**config.mk**
```make
export PLATFORM = ihp-sg13g2
export DESIGN_NAME = spi_rom_arbiter
export DESIGN_NICKNAME = d
export VERILOG_FILES = /design/src/rtl/spi_rom_arbiter_pkg.sv /design/src/rtl/spi_rom_arbiter_rx_shifter.sv /design/src/rtl/spi_rom_arbiter.sv
export SDC_FILE = /design/constraint.sdc
export NUM_CORES = 1
export LEC_CHECK = 0
export ABC_CLOCK_PERIOD_IN_PS = 1500
export BUFFER_PORTS_ARGS = -buffer_cell sg13g2_buf_2
export CAP_MARGIN = 20
export CORE_UTILIZATION = 40
export CTS_BUF_LIST = sg13g2_buf_8
export DETAILED_ROUTE_END_ITERATION = 10
export GPL_TIMING_DRIVEN = 0
export SLEW_MARGIN = 10
export SYNTH_ARGS = -nofsm -noshare
export SYNTH_HDL_FRONTEND = slang
export SYNTH_HIERARCHICAL = 1
export SYNTH_SLANG_ARGS = --single-unit
export TNS_END_PERCENT = 1
```
**constraint.sdc**
```tcl
create_clock -name clk -period 1.5 [get_ports clk]
set_input_delay 0.075 -clock clk [delete_from_list [all_inputs] [get_ports clk]]
set_output_delay 0.075 -clock clk [all_outputs]
set_load 0.005 [all_outputs]
```
**src/rtl/spi_rom_arbiter_pkg.sv**
```systemverilog
// spi_rom_arbiter_pkg
//   Shared definitions for the SPI ROM arbiter: flash read command bytes,
//   per-phase cycle counts and the transaction FSM state encoding.
//   Used by spi_rom_arbiter and spi_rx_shifter.
package spi_rom_arbiter_pkg;

    localparam logic [7:0] CMD_READ      = 8'h03;
    localparam logic [7:0] CMD_FAST_READ = 8'h0B;

    localparam int unsigned CMD_CYCLES   = 8;
    localparam int unsigned ADDR_CYCLES  = 24;
    localparam int unsigned DUMMY_CYCLES = 8;

    typedef enum logic [2:0] {
        ST_IDLE  = 3'd0,
        ST_CMD   = 3'd1,
        ST_ADDR  = 3'd2,
        ST_DUMMY = 3'd3,
        ST_DATA  = 3'd4,
        ST_GAP   = 3'd5
    } state_t;

endpackage

```
**src/rtl/spi_rom_arbiter_rx_shifter.sv**
```systemverilog
// spi_rx_shifter
//   Shifts spi_miso in MSB first while enabled and emits each completed
//   byte one clk after its last bit, tagged with the owning port.
//   Ports:
//     clk, reset   clock, synchronous active-high reset
//     en           high during DATA cycles; bit sampled at the edge ending the cycle
//     miso         serial data from the flash
//     tag          port owning the current transfer
//     data         last completed byte (held until the next one)
//     valid        one-cycle strobe qualifying data
//     data_tag     port that owns data
module spi_rx_shifter (
    input  logic       clk,
    input  logic       reset,
    input  logic       en,
    input  logic       miso,
    input  logic       tag,
    output logic [7:0] data,
    output logic       valid,
    output logic       data_tag
);
    import spi_rom_arbiter_pkg::*;

    logic [6:0] shift_q;
    logic [2:0] bit_cnt_q;

    always_ff @(posedge clk) begin
        if (reset) begin
            shift_q   <= '0;
            bit_cnt_q <= '0;
            data      <= '0;
            valid     <= 1'b0;
            data_tag  <= 1'b0;
        end else begin
            valid <= 1'b0;
            if (en) begin
                shift_q   <= {shift_q[5:0], miso};
                bit_cnt_q <= bit_cnt_q + 3'd1;
                if (bit_cnt_q == 3'd7) begin
                    data     <= {shift_q, miso};
                    valid    <= 1'b1;
                    data_tag <= tag;
                end
            end else begin
                bit_cnt_q <= '0;
            end
        end
    end

endmodule

```
**src/rtl/spi_rom_arbiter.sv**
```systemverilog
// spi_rom_arbiter
//   Two-port fixed-priority arbiter in front of a SPI NOR flash. Each granted
//   request issues a read command, a 24-bit address and clocks in
//   len+1 bytes, then holds spi_cs low for CS_GAP cycles.
//   Optional macro SPI_FAST_READ_EN: issue 0Bh with 8 dummy cycles instead of 03h.
//   Parameters:
//     CS_GAP          minimum clk cycles spi_cs stays low between transactions (1..15)
//     DATA_BYTES_MAX  maximum burst length in bytes (longer requests are clamped)
//   Ports:
//     clk, reset            clock, synchronous active-high reset
//     req0/req1             read requests (port 0 has priority)
//     addr0/addr1, len0/len1  byte address and length-1, sampled in the grant cycle
//     gnt0/gnt1             one-cycle grant pulses
//     done0/done1           one-cycle pulse the cycle after the last byte is delivered
//     rd_data/rd_valid/rd_port  received byte, strobe and owning port
//     busy                  high from the grant cycle through the end of the gap
//     spi_cs (active high), spi_sclk (~clk), spi_mosi, spi_miso  flash pins
module spi_rom_arbiter #(
    parameter int unsigned CS_GAP         = 2,
    parameter int unsigned DATA_BYTES_MAX = 16
) (
    input  logic        clk,
    input  logic        reset,
    input  logic        req0,
    input  logic        req1,
    input  logic [23:0] addr0,
    input  logic [23:0] addr1,
    input  logic [3:0]  len0,
    input  logic [3:0]  len1,
    output logic        gnt0,
    output logic        gnt1,
    output logic        done0,
    output logic        done1,
    output logic [7:0]  rd_data,
    output logic        rd_valid,
    output logic        rd_port,
    output logic        busy,
    output logic        spi_cs,
    output logic        spi_sclk,
    output logic        spi_mosi,
    input  logic        spi_miso
);
    import spi_rom_arbiter_pkg::*;

`ifdef SPI_FAST_READ_EN
    localparam logic [7:0] READ_CMD   = CMD_FAST_READ;
    localparam logic [6:0] DUMMY_LAST = 7'(DUMMY_CYCLES - 1);
`else
    localparam logic [7:0] READ_CMD   = CMD_READ;
`endif
    localparam logic [6:0] CMD_LAST  = 7'(CMD_CYCLES - 1);
    localparam logic [6:0] ADDR_LAST = 7'(ADDR_CYCLES - 1);
    localparam logic [6:0] GAP_LAST  = 7'(CS_GAP - 1);
    localparam logic [3:0] LEN_MAX   = 4'(DATA_BYTES_MAX - 1);

    state_t      state_q, state_d;
    logic [6:0]  cnt_q, cnt_d;
    logic        port_q;
    logic [3:0]  len_q;
    logic [31:0] mosi_sh_q;
    logic        done_pend_q;
    logic        issue0, issue1, start, last_bit;
    logic [23:0] sel_addr;
    logic [3:0]  sel_len;

    assign spi_sclk = ~clk;
    assign sel_addr = port_q ? addr1 : addr0;
    assign sel_len  = port_q ? len1  : len0;
    assign busy     = gnt0 | gnt1 | (state_q != ST_IDLE);

    // gnt is registered, so the grant cycle is a second IDLE cycle with gnt
    // high; addr/len are latched at its closing edge and CMD follows.
    always_comb begin
        state_d  = state_q;
        cnt_d    = cnt_q + 7'd1;
        issue0   = 1'b0;
        issue1   = 1'b0;
        start    = 1'b0;
        last_bit = 1'b0;
        case (state_q)
            ST_IDLE: begin
                cnt_d = '0;
                if (gnt0 || gnt1) begin
                    start   = 1'b1;
                    state_d = ST_CMD;
                end else if (req0) begin
                    issue0 = 1'b1;
                end else if (req1) begin
                    issue1 = 1'b1;
                end
            end
            ST_CMD: begin
                if (cnt_q == CMD_LAST) begin
                    cnt_d   = '0;
                    state_d = ST_ADDR;
                end
            end
            ST_ADDR: begin
                if (cnt_q == ADDR_LAST) begin
                    cnt_d = '0;
`ifdef SPI_FAST_READ_EN
                    state_d = ST_DUMMY;
`else
                    state_d = ST_DATA;
`endif
                end
            end
`ifdef SPI_FAST_READ_EN
            ST_DUMMY: begin
                if (cnt_q == DUMMY_LAST) begin
                    cnt_d   = '0;
                    state_d = ST_DATA;
                end
            end
`endif
            ST_DATA: begin
                // 8*(len+1) cycles: the last one has index {len, 3'b111}
                if (cnt_q == {len_q, 3'b111}) begin
                    cnt_d    = '0;
                    last_bit = 1'b1;
                    state_d  = ST_GAP;
                end
            end
            ST_GAP: begin
                if (cnt_q == GAP_LAST) begin
                    cnt_d   = '0;
                    state_d = ST_IDLE;
                end
            end
            default: begin
                cnt_d   = '0;
                state_d = ST_IDLE;
            end
        endcase
    end

    always_ff @(posedge clk) begin
        if (reset) begin
            state_q <= ST_IDLE;
            cnt_q   <= '0;
        end else begin
            state_q <= state_d;
            cnt_q   <= cnt_d;
        end
    end

    always_ff @(posedge clk) begin
        if (reset) begin
            gnt0        <= 1'b0;
            gnt1        <= 1'b0;
            done0       <= 1'b0;
            done1       <= 1'b0;
            done_pend_q <= 1'b0;
            port_q      <= 1'b0;
            len_q       <= '0;
            mosi_sh_q   <= '0;
            spi_cs      <= 1'b0;
            spi_mosi    <= 1'b0;
        end else begin
            gnt0 <= issue0;
            gnt1 <= issue1;
            if (issue0 || issue1) begin
                port_q <= issue1;
            end
            // shifter register holds the bits still to be sent after the
            // one currently on spi_mosi
            if (start) begin
                len_q     <= (sel_len > LEN_MAX) ? LEN_MAX : sel_len;
                spi_mosi  <= READ_CMD[7];
                mosi_sh_q <= {READ_CMD[6:0], sel_addr, 1'b0};
            end else if (state_d == ST_CMD || state_d == ST_ADDR) begin
                spi_mosi  <= mosi_sh_q[31];
                mosi_sh_q <= {mosi_sh_q[30:0], 1'b0};
            end else begin
                spi_mosi <= 1'b0;
            end
            spi_cs      <= (state_d inside {ST_CMD, ST_ADDR, ST_DUMMY, ST_DATA});
            // last byte appears on rd_valid one cycle after last_bit; done follows it
            done_pend_q <= last_bit;
            done0       <= done_pend_q && !port_q;
            done1       <= done_pend_q &&  port_q;
        end
    end

    spi_rx_shifter u_rx (
        .clk      (clk),
        .reset    (reset),
        .en       (state_q == ST_DATA),
        .miso     (spi_miso),
        .tag      (port_q),
        .data     (rd_data),
        .valid    (rd_valid),
        .data_tag (rd_port)
    );

endmodule

```
Word-level counts from Yosys, hierarchy flattened
Cells that the tools add are included.

word-level totals
  input port bits = 61
  word-level logic and storage cells = 78
  register bits after elaboration = 73
  output and inout port bits = 18

operators by class
  eq/ne operators = 13
  add/subtract/negate cells = 2
  reductions and logical operators = 14
  mux-type cells = 26
  bitwise logic cells = 5

operators with widths
  operator             count
  $mux 27              2
  $mux 7               4
  $pmux 7 s4           1
  $mux 24              1
  $mux 3               5
  $pmux 3 s5           1
  $eq 3x3->1 const B   4
  $mux 1               11
  $eq 3x2->1 const B   3
  $add 7x1->7 const B  1
  $eq 7x1->1 const B   1
  $eq 7x3->1 const B   1
  $eq 7x5->1 const B   1
  $eq 7x7->1           1
  $eq 3x1->1 const B   2
  $mux 4               1
  $reduce_bool 4->1    1
  $reduce_or 2->1      2
  $add 3x1->3 const B  1
  $logic_not 3->1      1
  $logic_or 1x1->1     3
  $not 1->1            3
  $reduce_bool 3->1    1
  $reduce_or 3->1      1
  5 further kinds      7

Depth between registers and ports, before layout
Gate-level depths: netlist (run 1).

  depth after elaboration = 7
  gate-level depth with buffers = 9
  depth with buffers taken out = 5

Hierarchy
The synthesis (run 1) kept the hierarchy.

modules (own cells, without submodules)
  module           instances  seq. area each (µm²)  area an instance (µm²)  cells each
  spi_rom_arbiter  1          2596.4                6725.0                  472
  spi_rx_shifter   1          979.8                 1623.9                  84

==> results of run 1 <==
[per-layer routing]
metal	vias to the layer above	GRT usage (%)	wire length, µm
Metal2	2005	20.2	10100
Metal3	139	12.0	7940
Metal4	0	0.0561	698
Metal1	2359	-	-
Metal5	-	0	0
[flip-flops by register name, indices dropped and copies added (netlist names)]
signal	flops
port_q	1
done_pend_q	1
state_q	3
done1	1
len_q	4
u_rx/data	8
u_rx/shift_q	7
mosi_sh_q	31
u_rx/bit_cnt_q	3
gnt0	1
u_rx/data_tag	1
done0	1
cnt_q	7
gnt1	1
u_rx/valid	1
spi_mosi	1
spi_cs	1
[power by group through the flow]
stage | registers, mW | logic, mW | clock network (mW)
floorplan | 2.86 | 0.436 | 0.00698
global placement | 2.87 | 0.590 | 0.0224
detailed placement | 2.88 | 0.638 | 0.0224
CTS | 2.85 | 0.648 | 1.45
global route | 2.86 | 0.737 | 1.53
finish | 2.85 | 0.663 | 1.41
[stage by stage]
| step | setup TNS (ns) | hold WS (ns) | util, % |
|---|---|---|---|
| 3_5_place_dp | -6.60 | 0.156 | 49.0 |
| 3_3_place_gp | 0 | 0.156 | 47.5 |
| 2_1_floorplan | 0 | 0.0984 | - |
| 6_report | 0 | 0.0256 | 52.0 |
| 5_1_grt | 0 | 0.00575 | 52.0 |
| 4_1_cts | 0 | 0.0106 | 51.6 |
[synth_stat cells]
cell      number
dfrbpq_1      73
a21oi_1       70
nand3_1       49
nand2_1       39
nand2b_1      34
o21ai_1       31
and2_1        29
a22oi_1       25
nand4_1       25
nor2_1        24
buf_1         18
or2_1         15
buf_4         14
buf_8         13
nor3_1        12
a21oi_2       11
buf_2         10
inv_1         10
nand2_2       10
or2_2         10
xor2_1         7
nor2b_1        5
nor4_1         4
xnor2_1        4
a21o_1         3
and3_1         2
and4_1         2
nand3b_1       2
tiehi          2
mux2_1         1
nor2_2         1
nor4_2         1
[logic make-up after synthesis]
group | Yosys count | share of synthesized area (%)
and+or+nand+nor | 264 | 28.9
muxes | 1 | 0.217
DFF | 73 | 42.8
buffers and inverters | 65 | 9.41
other | 2 | 0.174
AOI/OAI and AO/OA | 140 | 16.6
xor gates and xnor gates | 11 | 1.91
[worst max path at each step]
| stage | from | end | slack [ns] | depth (start not counted) |
|---|---|---|---|---|
| floorplan | state_q[1]$_SDFF_PP0_ | u_rx/data[1]$_SDFFE_PP0P_ | 0.33 | 7 |
| global placement | state_q[1]$_SDFF_PP0_ | u_rx/data_tag$_SDFFE_PP0P_ | 0.05 | 7 |
| detailed placement | state_q[1]$_SDFF_PP0_ | u_rx/data_tag$_SDFFE_PP0P_ | -0.30 | 10 |
| CTS | state_q[0]$_SDFF_PP0_ | mosi_sh_q[24]$_SDFFE_PP0P_ | 0.001 | 11 |
| global route | state_q[0]$_SDFF_PP0_ | mosi_sh_q[16]$_SDFFE_PP0P_ | 0.009 | 11 |
| finish | state_q[0]$_SDFF_PP0_ | mosi_sh_q[24]$_SDFFE_PP0P_ | 0.09 | 11 |
[critical path: stages, from the launching register on]
cell and delay [ns]:
dfrbpq_1 0.17, buf_4 0.08, buf_4 0.10, nor3_2 0.12
nor2b_1 0.12, buf_2 0.11, buf_4 0.10, buf_4 0.11
buf_4 0.10, buf_4 0.11, a21oi_1 0.09, and2_1 0.09
[final cells by class]
cell class / count / area [µm²]
fill: 1198 / 9660
multi-input combinational: 416 / 3990
sequential: 73 / 3580
timing repair buffer: 125 / 1150
buffer: 55 / 731
tie: 73 / 530
clock buffer: 18 / 410
inverter: 9 / 49.0
clock inverter: 7 / 38.1
[what timing repair did]
action	CTS	global route
cloned	0	0
endpoints found under the hold margin	2	0
resized for setup	10	21
endpoints found under the setup margin	49	34
hold buffers	2	0
pin swaps	1	2
setup buffers	3	3
==> impl_results.md, run 1 <==
- Outcome: complete, but fails checks
- Failing checks: fanout limit
- Max-fanout violation count: 1
- Clock share of power: between 20 and 30%
- Worst R2R Setup Slack: between 0.08 and 0.09 ns
- Fmax: 0.708 GHz
- Chip width: 179 µm
- Setup Skew: 0.00372 ns
- First-pass GRT wire length: 28800 µm
- IR Drop Worst-Case VDD: 0.0112 V
- Initial DRC Count: 227
- Root Buffer: buf_8
- Fin. max-slew vios: 0
- Internal power: just under 4 mW
- FF+latch count, synth: 73
- Initial antenna violation count: 0
- WS Path Type: reg2reg
- CP Data Arrival Time: 1.53 ns
- Total CTS buffers: 17
- Crit share post-route: approximately 94%
- Syn Inst Count: 556
- Hold path depth: 3
- Die ar.: 32200 µm²
- Worst skew pair latency: 0.22 ns
- Crit path max fanout: 8
- Switch share: 19.7%
- All-Layer GR Usage: 7.85%
- Final worst path period need: 1.41 ns
- Share of the synthesized area in the top cell type: 42.8%
- Comb pwr share: 13.4%
- Routability congestion estimate: 0.531
- Slew HR: 87.7%
- Post-DRT Antenna Nets: 0
- Class of the worst hold path: in2reg
- Initial Util: between 40% and 50%
- Gr ovfl total: 0
- Post-placement cell count: approximately 750
- Design area: 10500 µm²
- # IOs: between 70 and 80
- Post-Layout Cell Count: 776
- Max-Cap Viols: 0
- Via density: around 5.8
- PD cells: ~470 nW/µm²
- Net count, final: between 800 and 900
- Final Setup Violations: 0
- Number of remaining DRC errors: 0
- Final WL: 18700 µm
- Port Buf Inserts: 77
- Via count of the first global-routing pass: 4517
- Core area: 20100 µm²
- RSZ-0062 raised after global routing: false
- Placed Instance Area: between 9000 and 10000 µm²
- Tot Pwr: 4.93 mW
- Final WS setup: between 0.08 and 0.09 ns
- Most frequent cells in the layout: buf_2, dfrbpq_1, tiehi, a21oi_1, nand3_1
- Diodes inserted: 0
- Max clock buf depth: 2
- R2R Path End: mosi_sh_q[24]$_SDFFE_PP0P_
- Reg clk slew, reported paths: 0.03 ns
- Critical Path End Type: register
- Largest area contributor in the netlist: dfrbpq_1
- DR pass1 iterations: 4
- H-Tree Depth: 4
- Synth area leaders: dfrbpq_1, a21oi_1, nand3_1, nand2b_1, buf_8
- Worst Hold Path EP: u_rx/data[0]$_SDFFE_PP0P_
- Setup crit start kind: register
- Share of layout cells above drive strength 1: 24.6%
- Register area share after synthesis: 42.8%
- Hold_sp: spi_miso
- Most common library cell in the layout ignoring fill and taps: buf_2
- Well tap count: 0
- Fin. Hold Viols: 0
- Area Growth Syn to Fin: 25.5%
- DR vias: 4503
- Origin of the critical flop-to-flop path: state_q[0]$_SDFF_PP0_
- Post-synth design cell area: 8350 µm²
- YS warnings: 4
- Distinct cells, synth: 32
- Post-DP HPWL: 14500 µm
- Post-synthesis average cell area: 15.0 µm²
- CTS tree: done
- Psw: 0.973 mW
- Die span in y: ~180 µm
- Worst R2R Path Depth: 11
- # rows: 37
- Place WS: -0.299 ns
- Largest net degree at the start of global routing: 17
- Drt wl/cell: roughly 24 µm
- Tightest Pin Transition: 0.308 ns
- Leakage power: 660 nW
- Worst Path Required: around 1.6 ns
- Seq pwr share: approximately 58%
(Power assumes the default switching activity.)
==> run 2: changes to the inputs <==
ABC_CLOCK_PERIOD_IN_PS = 1400   (was 1500)
CORE_MARGIN = 30   (was unset)
clock period = 1.4 ns   (was 1.5 ns; I/O delays follow)
==> run 2 against run 1 <==
  * The flow still finishes with violations (fanout limit)
  * Largest power group unchanged
  * Sequential cell count did not move
  * Maximum frequency rose by 3.8%
  * Sequential power rose by 7.4%
==> impl_results.md, run 2 (synthesis results as in run 1) <==
- Outcome: complete, but fails checks
- Failing checks: fanout limit
- Area Growth Syn to Fin: 26.4%
- Most common library cell in the layout ignoring fill and taps: buf_2
- Chip width: 204 µm
- CTS tree: done
- CP peak stage delay: 0.19 ns
- Slew HR: 89.7%
- Core area: 20700 µm²
- Fmax: 0.735 GHz
- Largest Register: mosi_sh_q
- Most used cell, CP: buf_4
- Core Util, Final: 51.0%
- Setup crit start kind: register
- H-Tree Depth: 4
- Total CTS buffers: 17
- Clock share of power: 28.4%
- # rows: 38
- Tightest Pin Transition: 0.259 ns
- DR vias: 4454
- Leakage power: 690 nW
- Number of remaining DRC errors: 0
- Initial antenna violation count: 0
- Port Buf Inserts: 77
- Fin. Hold Viols: 0
- All-Layer GR Usage: 6.35%
- Switch share: 19.8%
- Design area: 10600 µm²
- Largest net degree at the start of global routing: 17
- Net count, final: 834
- Well tap count: 0
- Worst R2R Path Depth: 10
- Seq pwr share: 57.7%
- Post-DP HPWL: around 16000 µm
- Routability congestion estimate: 0.535
- Via density: 5.72
- Final worst path period need: between 1 and 1.5 ns
- Post-DRT Antenna Nets: 0
- First-pass GRT wire length: roughly 30000 µm
- Internal power: 4.25 mW
- Setup TNS: 0 ns
- Initial Util: around 40%
- Worst skew pair latency: between 0.2 and 0.25 ns
- Die ar.: 41800 µm²
- Max-fanout violation count: 1
- PD cells: 502 nW/µm²
- Hold path depth: 3
- Worst R2R Setup Slack: between 0.03 and 0.04 ns
- DR pass1 iterations: 4
- Die span in y: approximately 200 µm
- Crit path max fanout: 8
- Biggest regs: mosi_sh_q (31), u_rx/data (8)
- Critical Path End Type: register
- Post-placement cell count: 745
- Origin of the critical flop-to-flop path: state_q[1]$_SDFF_PP0_
- Comb pwr share: between 10 and 15%
- Placed Instance Area: 9860 µm²
- Max clock buf depth: 2
- Setup Skew: 0.00840 ns
- Share of layout cells above drive strength 1: 25.2%
- Slowest CP cell: dfrbpq_1
- Drt wl/cell: about 25 µm
- Reg clk slew, reported paths: 0.03 ns
- WS Path Type: reg2reg
- Most frequent cells in the layout: buf_2, dfrbpq_1, tiehi, a21oi_1, nand3_1
- Hold_sp: req1
- Fin. max-slew vios: 0
- Class of the worst hold path: in2reg
- Root Buffer: buf_8
- Psw: 1.05 mW
- Max-Cap Viols: 0
- Diodes inserted: 0
- IR Drop Worst-Case VDD: 0.00776 V
- Cell chain of the critical path: buf_1 > buf_4 > nand2b_2 > nor2_2 > buf_2 > and4_1 > buf_8 > buf_4 > nand2_2 > a21oi_2
- R2R Path End: u_rx/data[6]$_SDFFE_PP0P_
- Largest register FFs: 31
- CP Data Arrival Time: 1.46 ns
- # IOs: a little under 80
- Final WL: 19800 µm
- Initial DRC Count: 287
- Via count of the first global-routing pass: 4474
- Crit share post-route: 97.2%
- Worst Path Required: 1.50 ns
- Post-Layout Cell Count: between 700 and 800
- Worst Hold Path EP: gnt1$_SDFF_PP0_
- Gr ovfl total: 0
- Final Setup Violations: 0
- Hold_ws: 0.0285 ns
run 2: cell count changes in the layout (fill, tap and decap cells not counted):
cell,delta
buf_2,-3
nor2_1,-1
a21oi_1,-1
dlygate4sd3_1,+1
inv_2,+1
nand2_2,+1
buf_8,+2
buf_4,+2
buf_1,-1
nand2_1,-1
a21oi_2,+1
nor2_2,+1
run 2: worst max path at each step:
stage	start	to	slack, ns	cells past startpoint
3_5_place_dp	state_q[0]$_SDFF_PP0_	mosi_sh_q[22]$_SDFFE_PP0P_	-0.37	11
3_3_place_gp	state_q[1]$_SDFF_PP0_	u_rx/data[3]$_SDFFE_PP0P_	-0.01	7
5_1_grt	state_q[1]$_SDFF_PP0_	u_rx/data[6]$_SDFFE_PP0P_	-0.02	10
6_report	state_q[1]$_SDFF_PP0_	u_rx/data[6]$_SDFFE_PP0P_	0.04	10
2_1_floorplan	state_q[1]$_SDFF_PP0_	u_rx/data[1]$_SDFFE_PP0P_	0.23	7
4_1_cts	state_q[1]$_SDFF_PP0_	u_rx/data[6]$_SDFFE_PP0P_	0.0009	10
run 2: metrics by stage:
stage	setup slack, ns	power [mW]
floorplan	0.228	3.53
global placement	-0.0102	3.73
detailed placement	-0.371	3.80
CTS	0.000882	5.32
global route	-0.0196	5.51
finish	0.0396	5.30
run 2: final cells by class:
type	count	area, µm²
flip-flops and latches	73	3580
fillers	1231	10100
clock inverters	8	43.5
plain buffers	55	746
multi-input cells	416	4000
inverters	9	50.8
tie cells	73	530
repair buffers	126	1200
clock buffers	18	410
run 2: timing repair:
item                       in CTS  in global routing
setup buffers                   5                  1
setup endpoints to repair      54                 49
pin swaps                       3                  4
resized for setup              22                 21
hold buffers                    2                  1
hold endpoints to repair        2                  1
run 2: power groups by stage:
stage                     logic (mW)  registers, mW  clock network [mW]
after floorplan                0.467           3.06             0.00748
after global placement         0.633           3.08              0.0240
after detailed placement       0.692           3.08              0.0240
after CTS                      0.713           3.06                1.55
after global routing           0.809           3.07                1.63
final                          0.732           3.06                1.51
run 2: worst max-delay path: cells and delay by family (launching register included):
kind	cells	cell delay [ns]
compound gates	1	0.06
buf+inv	5	0.53
flops	1	0.19
simple gates	4	0.45
run 2: layer usage:
layer,global-route usage [%],routed length [µm],vias up
Metal1,-,-,2356
Metal2,17.3,11300,1961
Metal3,9.00,7870,137
Metal4,0.0210,673,0
Metal5,0,0,-
==> run 3: changes to the inputs <==
ABC_CLOCK_PERIOD_IN_PS = 1700   (was 1400)
clock period = 1.7 ns   (was 1.4 ns; I/O delays follow)
==> run 3 against run 2 <==
  * Final area decreased by 1.9%
  * Sequential power fell by 18%
  * Hold slack better by 0.0039 ns
  * Critical path type unchanged
  * First-iteration DRC count down 10%
  * Maximum frequency shrank 15%
  * The flow still finishes with violations (fanout limit)
  * Register-to-register slack improved by 0.06 ns
  * Clock skew about the same
==> impl_results.md, run 3 (synthesis results as in run 1) <==
- Via density: around 5.7
- Core area: 20700 µm²
- Setup crit start kind: register
- All-Layer GR Usage: 6.32%
- Psw: approximately 0.86 mW
- Initial antenna violation count: 0
- Final worst path period need: 1.60 ns
- Slew HR: 82.3%
- Total CTS buffers: 17
- Largest net degree at the start of global routing: 17
- Initial Util: 40.4%
- Tightest Pin Transition: around 0.44 ns
- Routability congestion estimate: 0.535
- Gr ovfl total: 0
- Setup Skew: 0.00838 ns
- Switch share: 19.8%
- Number of remaining DRC errors: 0
- Well tap count: 0
- Place WS: -0.0706 ns
- Die ar.: about 42000 µm²
- Comb pwr share: approximately an eighth
- DR vias: 4413
- Post-DRT Antenna Nets: 0
- Fmax: about 0.63 GHz
- Share of layout cells above drive strength 1: 22.2%
- Max clock buf depth: 2
- Fin. max-slew vios: 0
- Internal power: 3.48 mW
- Biggest regs: mosi_sh_q (31), u_rx/data (8)
- Largest register FFs: 31
- Crit share post-route: a little over nine tenths
- Leakage power: 696 nW
- Max-Cap Viols: 0
- Outcome: complete, but fails checks
- Worst skew pair latency: 0.23 ns
- Hold_sp: spi_miso
- Final WS setup: between 0.1 and 0.15 ns
- Initial DRC Count: 257
- Largest Register: mosi_sh_q
- Chip width: 204 µm
- # rows: 38
- Failing checks: fanout limit
- Via count of the first global-routing pass: 4452
- Most common library cell in the layout ignoring fill and taps: buf_2
- # IOs: 79
- Net count, final: 827
- Setup TNS: 0 ns
- Post-DP HPWL: around 16000 µm
- Critical Path End Type: register
- Hold_ws: between 0.03 and 0.04 ns
- First-pass GRT wire length: 30300 µm
- Most frequent cells in the layout: buf_2, dfrbpq_1, tiehi, a21oi_1, buf_1
- Final WL: 19500 µm
- DR pass1 iterations: 4
- Port Buf Inserts: just under 80
- Core Util, Final: 50.0%
- Area Growth Syn to Fin: 24.0%
- Worst Path Required: 1.82 ns
- Worst setup path startpoint: state_q[0]$_SDFF_PP0_
- PD cells: 419 nW/µm²
- Root Buffer: buf_8
- Reg clk slew, reported paths: 0.03 ns
- WS Path Type: reg2reg
- Die span in y: 204 µm
- Crit path max fanout: 8
- Final Setup Violations: 0
- Class of the worst hold path: in2reg
- CP Data Arrival Time: between 1.5 and 2 ns
- Drt wl/cell: 25.3 µm
- Max-fanout violation count: 1
- RSZ-0062 raised after global routing: false
- IR Drop Worst-Case VDD: about 0.006 V
- Seq pwr share: 58.1%
- CTS tree: done
- H-Tree Depth: 4
- Clock share of power: 28.6%
- Origin of the critical flop-to-flop path: state_q[0]$_SDFF_PP0_
- Fin. Hold Viols: 0
- Diodes inserted: 0
## run 3: through the flow
| stage | instances | area, µm² | power (mW) |
|---|---|---|---|
| 3_3_place_gp | 704 | 9560 | 3.08 |
| 6_report | 771 | 10400 | 4.34 |
| 4_1_cts | 771 | 10300 | 4.37 |
| 5_1_grt | 771 | 10400 | 4.51 |
| 3_5_place_dp | 745 | 9860 | 3.13 |
| 2_1_floorplan | 627 | 8870 | 2.91 |
## run 3: power groups by stage
stage               sequential, mW  clock (mW)  combinational [mW]
global placement              2.53      0.0198               0.522
CTS                           2.52        1.28               0.578
detailed placement            2.54      0.0198               0.570
global route                  2.53        1.34               0.640
floorplan                     2.52     0.00616               0.385
finish                        2.52        1.24               0.577
## run 3: area by class of cell
class	count	area, µm²
Fill cell	1253	10300
Multi-Input combinational cell	416	3980
Sequential cell	73	3580
Timing Repair Buffer	119	1030
Buffer	55	731
Tie cell	73	530
Clock buffer	18	410
Inverter	9	49.0
Clock inverter	8	43.5
## run 3: worst paths after layout
path	cells after the start	to	slack, ns
worst min register to register	2	spi_mosi$_SDFF_PP0_	0.28
worst max register to register	11	mosi_sh_q[22]$_SDFFE_PP0P_	0.10
worst min-delay path	3	u_rx/data[0]$_SDFFE_PP0P_	0.03
worst max-delay path	11	mosi_sh_q[22]$_SDFFE_PP0P_	0.10
## run 3: worst max-delay path, stage by stage, from the launching register on
cell and delay (ns):
dfrbpq_1 0.17, buf_4 0.07, buf_1 0.14, nor3_2 0.14
nor2b_1 0.13, buf_2 0.11, buf_4 0.10, buf_2 0.12
buf_4 0.12, buf_1 0.17, a21oi_1 0.13, and2_1 0.09
## run 3: repair_timing
action | 4_1_cts | 5_1_grt
gates resized for setup | 3 | 4
endpoints found under the hold margin | 2 | 0
endpoints found under the setup margin | 19 | 16
setup buffers | 0 | 0
cloned | 0 | 0
hold buffers | 2 | 0
## run 3: layer usage
layer | global-route usage [%] | wire (µm)
Metal5 | 0 | 0
Metal2 | 17.2 | 10800
Metal3 | 8.98 | 7790
Metal4 | 0.0210 | 911
